`config.mk`:
```
export PLATFORM = asap7
export DESIGN_NAME = nitta_spi_frame_sequencer
export DESIGN_NICKNAME = d
export VERILOG_FILES = /design/src/rtl/nitta_spi_frame_sequencer.sv
export SDC_FILE = /design/constraint.sdc
export NUM_CORES = 1
export LEC_CHECK = 0
export BUFFER_PORTS_ARGS = -buffer_cell BUFx4_ASAP7_75t_R
export CAP_MARGIN = 20
export CORE_ASPECT_RATIO = 1.5
export CORE_MARGIN = 3
export CORE_UTILIZATION = 35
export CORNER = WC
export CTS_CLUSTER_SIZE = 12
export DETAILED_ROUTE_END_ITERATION = 8
export PLACE_DENSITY = 0.64
export SLEW_MARGIN = 5
export SYNTH_ARGS = -nofsm -noshare
export SYNTH_HDL_FRONTEND = slang
export SYNTH_SLANG_ARGS = --single-unit
```
`constraint.sdc`:
```
# times in ps, capacitances in fF
create_clock -name clk -period 730 [get_ports clk]
set_input_delay 146 -clock clk [delete_from_list [all_inputs] [get_ports clk]]
set_output_delay 146 -clock clk [all_outputs]
set_load 10 [all_outputs]
```
`src/rtl/nitta_spi_frame_sequencer.sv`:
```
// Frame buffer between a NITTA word writer and an SPI splitter: collect words,
// commit a frame, then replay it word by word while the SPI master holds chip select.
module nitta_spi_frame_sequencer #(
  parameter int DATA_WIDTH = 32,
  parameter int BUF_SIZE   = 4,
  parameter int PTR_WIDTH  = 3
) (
  input  logic                  clk,
  input  logic                  rst,
  input  logic                  wr,
  input  logic [DATA_WIDTH-1:0] data_in,
  input  logic                  commit,
  input  logic                  spi_cs,
  input  logic                  splitter_ready,
  output logic [DATA_WIDTH-1:0] word_out,
  output logic                  busy,
  output logic                  frame_done,
  output logic                  overflow,
  output logic [PTR_WIDTH-1:0]  word_cnt,
  output logic [1:0]            state_dbg
);

  typedef enum logic [1:0] {
    FILL  = 2'd0,
    READY = 2'd1,
    SEND  = 2'd2,
    DONE  = 2'd3
  } state_t;

  // Storage is sized to the pointer range so any rd_ptr value indexes a real entry.
  localparam int MEM_DEPTH = 1 << PTR_WIDTH;
  localparam logic [PTR_WIDTH-1:0] FULL = PTR_WIDTH'(BUF_SIZE);
  localparam logic [PTR_WIDTH-1:0] ONE  = PTR_WIDTH'(1);

  state_t                state, state_next;
  logic [PTR_WIDTH-1:0]  cnt, cnt_next;
  logic [PTR_WIDTH-1:0]  rd_ptr, rd_ptr_next;
  logic [DATA_WIDTH-1:0] mem [MEM_DEPTH];
  logic                  store;
  logic                  ovf_set;

  // Splitter handshake: word_out is always valid in SEND; a one-cycle
  // splitter_ready pulse consumes it and the next word appears one cycle later.
  always_comb begin
    state_next  = state;
    cnt_next    = cnt;
    rd_ptr_next = rd_ptr;
    store       = 1'b0;
    ovf_set     = 1'b0;
    case (state)
      FILL: begin
        if (wr) begin
          if (cnt < FULL) store = 1'b1;
          else            ovf_set = 1'b1;
        end
        if (store) cnt_next = cnt + ONE;
        // Commit sees the count including a same-cycle write.
        if (commit && (cnt_next != '0)) state_next = READY;
      end
      READY: begin
        if (spi_cs) begin
          state_next  = SEND;
          rd_ptr_next = '0;
        end
      end
      SEND: begin
        if (!spi_cs) begin
          state_next  = READY;
          rd_ptr_next = '0;
        end else if (splitter_ready) begin
          if (rd_ptr == cnt - ONE) begin
            state_next  = DONE;
            rd_ptr_next = '0;
          end else begin
            rd_ptr_next = rd_ptr + ONE;
          end
        end
      end
      DONE: begin
        state_next  = FILL;
        cnt_next    = '0;
        rd_ptr_next = '0;
      end
      default: begin
        state_next  = FILL;
        cnt_next    = '0;
        rd_ptr_next = '0;
      end
    endcase
  end

  always_ff @(posedge clk or posedge rst) begin
    if (rst) begin
      state      <= FILL;
      cnt        <= '0;
      rd_ptr     <= '0;
      busy       <= 1'b0;
      frame_done <= 1'b0;
      overflow   <= 1'b0;
      for (int i = 0; i < MEM_DEPTH; i++) mem[i] <= '0;
    end else begin
      state      <= state_next;
      cnt        <= cnt_next;
      rd_ptr     <= rd_ptr_next;
      busy       <= (state_next != FILL);
      frame_done <= (state_next == DONE);
      overflow   <= overflow | ovf_set;
      if (store) mem[cnt] <= data_in;
    end
  end

  assign word_out  = mem[rd_ptr];
  assign word_cnt  = cnt;
  assign state_dbg = state;

endmodule

```
==> impl_results.html, run 1 <==
<table>
<tr><th>Metric</th><th>Value</th></tr>
<tr><th colspan="2">Timing</th></tr>
<tr><td>Slew at the pin with the worst max-slew slack</td><td>246 ps</td></tr>
<tr><td>Crit share post-route</td><td>0.964</td></tr>
<tr><td>Final period demand of the worst path</td><td>704 ps</td></tr>
<tr><td>Worst slew slack as a fraction of its limit</td><td>0.230</td></tr>
<tr><td>Count of final setup violators</td><td>0</td></tr>
<tr><td>Final Skew</td><td>8.73 ps</td></tr>
<tr><td>Final total negative setup slack</td><td>0 ps</td></tr>
<tr><td>Crit path setup slack, layout</td><td>26.0 ps</td></tr>
<tr><td>Number of hold violations in the final report</td><td>0</td></tr>
<tr><td>Unrepaired setup endpoints after global routing</td><td>false</td></tr>
<tr><td>Final slew viol count</td><td>0</td></tr>
<tr><td>Maximum clock rate</td><td>1420 MHz</td></tr>
<tr><th colspan="2">Clocking</th></tr>
<tr><td>Clock-pin slew on the worst setup and hold paths</td><td>18 ps</td></tr>
<tr><td>Clock latency on the worst-skew pair</td><td>113 ps</td></tr>
<tr><td>Clk buf depth</td><td>2</td></tr>
<tr><td>TritonCTS clock tree</td><td>done</td></tr>
<tr><td>Post-CTS Setup Inserts</td><td>0</td></tr>
<tr><td>Number of buffers added by the clock tree synthesis step</td><td>17</td></tr>
<tr><td>Hold buffer count at cts</td><td>0</td></tr>
<tr><td>H-tree Lvls</td><td>4</td></tr>
<tr><td>Clock root buffer</td><td>BUFx8_ASAP7_75t_R</td></tr>
<tr><td>CTS sink count</td><td>139</td></tr>
<tr><td>Post-CTS Resized</td><td>0</td></tr>
<tr><th colspan="2">Power</th></tr>
<tr><td>Worst supply voltage drop on vdd</td><td>2.42 mV</td></tr>
<tr><td>Power per cell area</td><td>7830 mW/mm²</td></tr>
<tr><td>Static Leakage</td><td>1400 nW</td></tr>
<tr><th colspan="2">Cells and area</th></tr>
<tr><td>Area of all sequential standard cells</td><td>52.7 µm²</td></tr>
<tr><td>P&amp;R area growth vs syn</td><td>19.2%</td></tr>
<tr><td>Net total in the final layout</td><td>985</td></tr>
<tr><td>Area used by multi-input combinational logic</td><td>46.1 µm²</td></tr>
<tr><td>Fraction of layout cells with a size suffix above 1</td><td>0.381</td></tr>
<tr><td>Post-Layout Inst Area</td><td>130 µm²</td></tr>
<tr><td>Layout filler cell count</td><td>1,559</td></tr>
<tr><td>Number of cells in the finished layout apart from fillers</td><td>1,117</td></tr>
<tr><td>Count of antenna diodes in the layout</td><td>0</td></tr>
<tr><th colspan="2">Setup path</th></tr>
<tr><td>Slack of the worst reg-to-reg path</td><td>181 ps</td></tr>
<tr><td>Highest fanout seen on the critical path</td><td>32</td></tr>
<tr><td>Kind of launch point of the worst setup path</td><td>flop</td></tr>
<tr><td>FF-to-FF path depth</td><td>7</td></tr>
<tr><td>Start of the worst register-to-register path</td><td>rd_ptr[1]</td></tr>
<tr><td>Crit Path Class</td><td>flop to primary output</td></tr>
<tr><td>Critical path capture point type</td><td>primary output</td></tr>
<tr><td>Slowest CP cell</td><td>DFFASRHQNx1_ASAP7_75t_R</td></tr>
<tr><td>Worst EP required</td><td>584 ps</td></tr>
<tr><td>Capturing point of the worst reg2reg path</td><td>rd_ptr[1]</td></tr>
<tr><td>CP Data Arrival Time</td><td>558 ps</td></tr>
<tr><td>Total buffers and inverters traversed by the critical path</td><td>2</td></tr>
<tr><td>CP cell instances</td><td>BUFx5, NAND2x1, OA211x2, OA21x2, BUFx4</td></tr>
<tr><td>Stages on the worst setup path</td><td>5</td></tr>
<tr><td>Max stage delay on crit path</td><td>158 ps</td></tr>
<tr><td>Kind of cell adding the most delay to the critical path</td><td>flip-flops</td></tr>
<tr><th colspan="2">Status</th></tr>
<tr><td>Run status</td><td>finished, final reports clean</td></tr>
<tr><th colspan="2">Global route</th></tr>
<tr><td>Remaining global-route overflow</td><td>0</td></tr>
<tr><td>Pin count of the biggest net entering global routing</td><td>51</td></tr>
<tr><td>Number of global-route vias before repair</td><td>6,606</td></tr>
<tr><td>Wire length of the first global-routing pass</td><td>3750 µm</td></tr>
<tr><td>Global-route total usage across every layer</td><td>0.0529</td></tr>
<tr><th colspan="2">Yosys</th></tr>
<tr><td>Yosys Warn Count</td><td>1</td></tr>
<tr><td>Mean Syn Cell Area</td><td>0.145 µm²</td></tr>
<tr><td>Biggest area contributors in the synthesized netlist</td><td>DFFASRHQNx1_ASAP7_75t_R (48%), OA21x2_ASAP7_75t_R (15%), NAND2x1_ASAP7_75t_R (13%)</td></tr>
<tr><td>Ys flop type</td><td>DFFASRHQNx1_ASAP7_75t_R</td></tr>
<tr><td>Cell type with the highest aggregate area in the netlist</td><td>DFFASRHQNx1_ASAP7_75t_R</td></tr>
<tr><td>Number of different library cells in the post-synthesis netlist</td><td>26</td></tr>
<tr><td>Sequential element share of the synthesized area</td><td>0.483</td></tr>
<tr><td>Number of cells produced by synthesis</td><td>755</td></tr>
<tr><td>Proportion of netlist area held by the largest area contributor</td><td>0.483</td></tr>
<tr><td>Flip-flop and latch count after synthesis</td><td>139</td></tr>
<tr><td>Combined area of all synthesized cells</td><td>109 µm²</td></tr>
<tr><td>Async SR Flop Fraction</td><td>1.00</td></tr>
<tr><th colspan="2">Routing</th></tr>
<tr><td>First-iteration detailed-routing DRC count</td><td>190</td></tr>
<tr><td>Per-cell routed wire length</td><td>2.20 µm</td></tr>
<tr><td>Detailed-routing iteration count for the pre-antenna-repair pass</td><td>4</td></tr>
<tr><td>DRC violation count after routing</td><td>0</td></tr>
<tr><td>Final routed wirelength across all metal layers</td><td>2450 µm</td></tr>
<tr><td>Number of antenna-violating nets in the routed design</td><td>0</td></tr>
<tr><td>Count of vias placed by the detailed router</td><td>7,374</td></tr>
<tr><td>Vias per cell</td><td>6.60</td></tr>
<tr><th colspan="2">Place</th></tr>
<tr><td>Port buffer count</td><td>77</td></tr>
<tr><td>Placed cell count</td><td>1,086</td></tr>
<tr><td>Weighted congestion reported at the end of routability-driven placement</td><td>0.526</td></tr>
<tr><td>Detailed-placement wirelength estimate</td><td>1600 µm</td></tr>
<tr><td>Pre-CTS setup slack</td><td>145 ps</td></tr>
<tr><td>Cell area reported after detailed placement</td><td>123 µm²</td></tr>
<tr><th colspan="2">Floorplan</th></tr>
<tr><td>FP Rows</td><td>79</td></tr>
<tr><td>Die outline area</td><td>564 µm²</td></tr>
<tr><td>Ports</td><td>78</td></tr>
<tr><td>Placeable core area</td><td>306 µm²</td></tr>
<tr><td>Starting density of the core</td><td>0.356</td></tr>
<tr><td>Vert. Die Dim</td><td>27.6 µm</td></tr>
<tr><td>Horizontal extent of the die</td><td>20.4 µm</td></tr>
<tr><th colspan="2">Min path</th></tr>
<tr><td>Hold/Removal Path Class</td><td>input port to asynchronous set/reset pin</td></tr>
<tr><th colspan="2">Job</th></tr>
<tr><td>Max_cap viols</td><td>0</td></tr>
</table>
-- synth_stat cells (all sizes together) (2+ instances only) --
cell type,n
NAND2,167
INV,81
XOR2,2
OR3,9
OA211,65
BUF,62
AO21,43
OA21,161
AND4,7
DFFASRHQN,139
NOR2,5
AND2,2
AND3,4
-- placed cells by master (no fill, tap or decap), types with 2 or more instances in the layout --
master	synthesis	layout
BUFx10_ASAP7_75t_R	0	6
NOR2x1_ASAP7_75t_R	5	5
AO21x1_ASAP7_75t_R	43	43
BUFx16f_ASAP7_75t_R	0	16
BUFx3_ASAP7_75t_R	12	2
AND4x1_ASAP7_75t_R	6	6
OA21x2_ASAP7_75t_R	161	161
DFFASRHQNx1_ASAP7_75t_R	139	139
OA211x2_ASAP7_75t_R	65	65
BUFx2_ASAP7_75t_R	36	14
BUFx6f_ASAP7_75t_R	5	3
BUFx4_ASAP7_75t_R	0	77
AND2x2_ASAP7_75t_R	2	2
OR3x1_ASAP7_75t_R	9	9
INVx2_ASAP7_75t_R	3	4
BUFx5_ASAP7_75t_R	0	6
INVx4_ASAP7_75t_R	0	2
AND3x1_ASAP7_75t_R	4	4
NAND2x1_ASAP7_75t_R	167	167
XOR2x2_ASAP7_75t_R	2	2
TIEHIx1_ASAP7_75t_R	1	139
INVx1_ASAP7_75t_R	78	76
-- cells by family after synthesis --
group | Yosys count | share of synthesized area
buffers and inverters | 143 | 0.0948
XOR/XNOR | 3 | 0.00454
AND/OR/NAND/NOR | 196 | 0.158
flip-flops | 139 | 0.483
other | 1 | 0.000401
AO/OA/AOI/OAI | 273 | 0.259
-- per-layer routing --
layer | wire length (µm) | up-vias | GRT usage
M1 | - | 2748 | -
M2 | 947 | 4243 | 0.114
M3 | 1220 | 323 | 0.106
M4 | 195 | 58 | 0.0198
M5 | 93 | 2 | 0.0183
M6 | 0 | 0 | 0
M7 | 0 | - | 0
-- stage by stage --
stage	hold slack (ps)	total power, mW	util
finish	63.2	1.02	0.425
global route	63.8	1.05	0.425
CTS	69.1	1.03	0.425
detailed placement	82.9	0.793	0.401
global placement	81.2	0.792	0.401
floorplan	77.6	0.699	-
-- flip-flops by register name, indices dropped and copies added, names as in the netlist --
signal	flops
rd_ptr	3
state_dbg	2
busy	1
mem	128
frame_done	1
overflow	1
word_cnt	3
-- where the power goes --
part	switching (mW)	leakage, nW	internal [mW]	total (mW)
Clock	0.0760	151	0.156	0.232
Combinational	0.259	889	0.235	0.494
Sequential	0.0442	365	0.247	0.292
-- worst max-delay path by stage --
stage	from	end	slack [ps]
2_1_floorplan	rd_ptr[1]	word_out[10]	223
3_3_place_gp	rd_ptr[1]	word_out[1]	148
3_5_place_dp	rd_ptr[1]	word_out[3]	145
4_1_cts	rd_ptr[1]	word_out[4]	22
5_1_grt	rd_ptr[1]	word_out[1]	3
6_report	rd_ptr[1]	word_out[1]	26
-- cell type report --
type | count | area share
flip-flops and latches | 139 | 0.405
multi-input cells | 472 | 0.354
repair buffers | 97 | 0.0755
clock buffers | 28 | 0.0530
tie cells | 139 | 0.0467
well taps | 158 | 0.0354
inverters | 81 | 0.0281
clock inverters | 3 | 0.00191
(Power assumes the default switching activity.)
==> run 2: changes to the inputs <==
--- a/config.mk
+++ b/config.mk
@@ -9,11 +9,11 @@
 export CAP_MARGIN = 20
 export CORE_ASPECT_RATIO = 1.5
 export CORE_MARGIN = 3
-export CORE_UTILIZATION = 35
+export CORE_UTILIZATION = 52
 export CORNER = WC
 export CTS_CLUSTER_SIZE = 12
 export DETAILED_ROUTE_END_ITERATION = 8
-export PLACE_DENSITY = 0.64
+export PLACE_DENSITY = 0.84
 export SLEW_MARGIN = 5
 export SYNTH_ARGS = -nofsm -noshare
 export SYNTH_HDL_FRONTEND = slang
==> run 2 against run 1 <==
Against the previous run: register-to-register slack worse by 3 ps; wire length is 11% lower; via count is 1.1% lower; total power is 6.8% lower; clock-buffer cell count is 9 lower; utilization is 20 points higher; sequential power hardly changed; non-clock buffer count is 4 lower; critical path depth stayed put; flip-flop and latch count stayed put; clock power is 28% lower; largest cell class unchanged.
==> impl_results.html, run 2 (synthesis results as in run 1) <==
<table>
<tr><th>Metric</th><th>Value</th></tr>
<tr><th colspan="2">Setup path</th></tr>
<tr><td>Crit Path Class</td><td>flop to primary output</td></tr>
<tr><td>Worst EP required</td><td>584 ps</td></tr>
<tr><td>Kind of launch point of the worst setup path</td><td>flop</td></tr>
<tr><td>FF-to-FF path depth</td><td>7</td></tr>
<tr><td>CP Data Arrival Time</td><td>554 ps</td></tr>
<tr><td>Highest fanout seen on the critical path</td><td>36</td></tr>
<tr><td>Critical path capture point type</td><td>primary output</td></tr>
<tr><th colspan="2">Clocking</th></tr>
<tr><td>Clock root buffer</td><td>BUFx4_ASAP7_75t_R</td></tr>
<tr><td>Clock latency on the worst-skew pair</td><td>124 ps</td></tr>
<tr><td>Clk buf depth</td><td>2</td></tr>
<tr><td>Post-CTS Setup Inserts</td><td>0</td></tr>
<tr><td>CTS sink count</td><td>139</td></tr>
<tr><td>H-tree Lvls</td><td>4</td></tr>
<tr><td>Clock-pin slew on the worst setup and hold paths</td><td>25 ps</td></tr>
<tr><td>Hold buffer count at cts</td><td>0</td></tr>
<tr><td>Post-CTS Resized</td><td>0</td></tr>
<tr><td>Number of buffers added by the clock tree synthesis step</td><td>17</td></tr>
<tr><td>TritonCTS clock tree</td><td>done</td></tr>
<tr><th colspan="2">Routing</th></tr>
<tr><td>First-iteration detailed-routing DRC count</td><td>131</td></tr>
<tr><td>Number of antenna-violating nets in the routed design</td><td>0</td></tr>
<tr><td>Count of vias placed by the detailed router</td><td>7,292</td></tr>
<tr><td>Detailed-routing iteration count for the pre-antenna-repair pass</td><td>5</td></tr>
<tr><td>DRC violation count after routing</td><td>0</td></tr>
<tr><td>Vias per cell</td><td>6.73</td></tr>
<tr><td>Final routed wirelength across all metal layers</td><td>2180 µm</td></tr>
<tr><td>Per-cell routed wire length</td><td>2.01 µm</td></tr>
<tr><th colspan="2">Timing</th></tr>
<tr><td>Number of hold violations in the final report</td><td>0</td></tr>
<tr><td>Crit share post-route</td><td>0.959</td></tr>
<tr><td>Final Skew</td><td>9.00 ps</td></tr>
<tr><td>Unrepaired setup endpoints after global routing</td><td>false</td></tr>
<tr><td>Worst slew slack as a fraction of its limit</td><td>0.202</td></tr>
<tr><td>Final period demand of the worst path</td><td>700 ps</td></tr>
<tr><td>Count of final setup violators</td><td>0</td></tr>
<tr><td>Maximum clock rate</td><td>1430 MHz</td></tr>
<tr><td>Slew at the pin with the worst max-slew slack</td><td>255 ps</td></tr>
<tr><td>Crit path setup slack, layout</td><td>30.1 ps</td></tr>
<tr><td>Final total negative setup slack</td><td>0 ps</td></tr>
<tr><td>Final slew viol count</td><td>0</td></tr>
<tr><th colspan="2">Global route</th></tr>
<tr><td>Pin count of the biggest net entering global routing</td><td>99</td></tr>
<tr><td>Wire length of the first global-routing pass</td><td>3440 µm</td></tr>
<tr><td>Remaining global-route overflow</td><td>0</td></tr>
<tr><td>Number of global-route vias before repair</td><td>6,558</td></tr>
<tr><td>Global-route total usage across every layer</td><td>0.0624</td></tr>
<tr><th colspan="2">Place</th></tr>
<tr><td>Cell area reported after detailed placement</td><td>122 µm²</td></tr>
<tr><td>Weighted congestion reported at the end of routability-driven placement</td><td>0.532</td></tr>
<tr><td>Port buffer count</td><td>77</td></tr>
<tr><td>Detailed-placement wirelength estimate</td><td>1410 µm</td></tr>
<tr><td>Pre-CTS setup slack</td><td>167 ps</td></tr>
<tr><th colspan="2">Cells and area</th></tr>
<tr><td>Net total in the final layout</td><td>981</td></tr>
<tr><td>Most frequent cells in the layout</td><td>NAND2x1_ASAP7_75t_R (167), OA21x2_ASAP7_75t_R (161), DFFASRHQNx1_ASAP7_75t_R (139), TIEHIx1_ASAP7_75t_R (139), BUFx4_ASAP7_75t_R (78)</td></tr>
<tr><td>Fraction of layout cells with a size suffix above 1</td><td>0.379</td></tr>
<tr><td>Register bank with the most flops</td><td>mem</td></tr>
<tr><td>P&amp;R area growth vs syn</td><td>16.9%</td></tr>
<tr><td>Layout filler cell count</td><td>1,036</td></tr>
<tr><td>Flip-flop count of the largest register after layout</td><td>128</td></tr>
<tr><td>Commonest non-fill, non-tap cell in the layout</td><td>NAND2x1_ASAP7_75t_R</td></tr>
<tr><td>Count of antenna diodes in the layout</td><td>0</td></tr>
<tr><td>Post-Layout Inst Area</td><td>128 µm²</td></tr>
<tr><th colspan="2">Floorplan</th></tr>
<tr><td>Placeable core area</td><td>203 µm²</td></tr>
<tr><td>Vert. Die Dim</td><td>23.7 µm</td></tr>
<tr><td>FP Rows</td><td>64</td></tr>
<tr><td>Starting density of the core</td><td>0.537</td></tr>
<tr><td>Horizontal extent of the die</td><td>17.8 µm</td></tr>
<tr><td>Ports</td><td>78</td></tr>
<tr><td>Die outline area</td><td>423 µm²</td></tr>
<tr><th colspan="2">Power</th></tr>
<tr><td>Static Leakage</td><td>1350 nW</td></tr>
<tr><td>Final Total Pwr</td><td>0.949 mW</td></tr>
<tr><td>Worst supply voltage drop on vdd</td><td>2.11 mV</td></tr>
<tr><td>Power per cell area</td><td>7440 mW/mm²</td></tr>
<tr><th colspan="2">Min path</th></tr>
<tr><td>Hold/Removal Path Class</td><td>input port to flop</td></tr>
<tr><td>Hold depth</td><td>2</td></tr>
<tr><th colspan="2">Status</th></tr>
<tr><td>Run status</td><td>finished, final reports clean</td></tr>
<tr><th colspan="2">Job</th></tr>
<tr><td>Max_cap viols</td><td>0</td></tr>
</table>
## run 2: changes by cell type in the layout (fill, tap and decap cells not counted), moves of 2 or more
cell,change
INVx3_ASAP7_75t_R,+2
BUFx2_ASAP7_75t_R,-7
BUFx16f_ASAP7_75t_R,-16
CKINVDCx5p33_ASAP7_75t_R,+3
INVx6_ASAP7_75t_R,+4
BUFx6f_ASAP7_75t_R,+2
BUFx10_ASAP7_75t_R,+11
BUFx5_ASAP7_75t_R,-4
## run 2: routing by layer
layer  part of all wire  vias to the layer above  wire (µm)  track usage
M1                    -                     2741          -            -
M2                 0.35                     4048        757        0.134
M3                 0.51                      439       1100        0.128
M4                 0.11                       64        235       0.0198
M5                0.039                        0         85       0.0210
M6                    0                        0          0            0
M7                    0                        -          0            0
## run 2: layout make-up
| class | instances | area, µm² | area share |
|---|---|---|---|
| sequential | 139 | 52.7 | 0.413 |
| multi-input combinational | 472 | 46.1 | 0.361 |
| timing repair buffer | 93 | 9.52 | 0.0746 |
| tie | 139 | 6.08 | 0.0477 |
| tap | 128 | 3.73 | 0.0293 |
| inverter | 81 | 3.67 | 0.0288 |
| clock buffer | 19 | 3.65 | 0.0286 |
| clock inverter | 13 | 2.14 | 0.0168 |
## run 2: final timing paths
| check | startpoint | end | slack [ps] |
|---|---|---|---|
| setup / recovery | rd_ptr[1] | word_out[27] | 30 |
| hold / removal | spi_cs | state_dbg[1] | 68 |
| setup reg to reg | rd_ptr[1] | rd_ptr[1] | 178 |
| hold reg to reg | overflow | overflow | 82 |
| max in group asynchronous | rst | mem[162] | 458 |
| min in group asynchronous | rst | word_cnt[1] | 79 |
## run 2: critical path, cell delays in order (launching register included)
cell and delay (ps):
DFFASRHQNx1_ASAP7_75t_R 129, BUFx3_ASAP7_75t_R 104, NAND2x1_ASAP7_75t_R 26, OA211x2_ASAP7_75t_R 61, OA21x2_ASAP7_75t_R 39, BUFx4_ASAP7_75t_R 55
## run 2: report_power, final
group          switching, mW  internal, mW  leakage, nW
Combinational          0.255         0.234          884
Clock                 0.0768        0.0897         96.6
Sequential            0.0458         0.246          365
Total                  0.378         0.570         1350
## run 2: per-stage QoR
step / util / std cells / hold slack, ps
final: 0.627 / 1084 / 68.4
after floorplan: - / 893 / 77.6
after global placement: 0.599 / 1052 / 80.9
after global routing: 0.627 / 1084 / 62.6
after CTS: 0.627 / 1084 / 65.6
after detailed placement: 0.599 / 1052 / 81.8
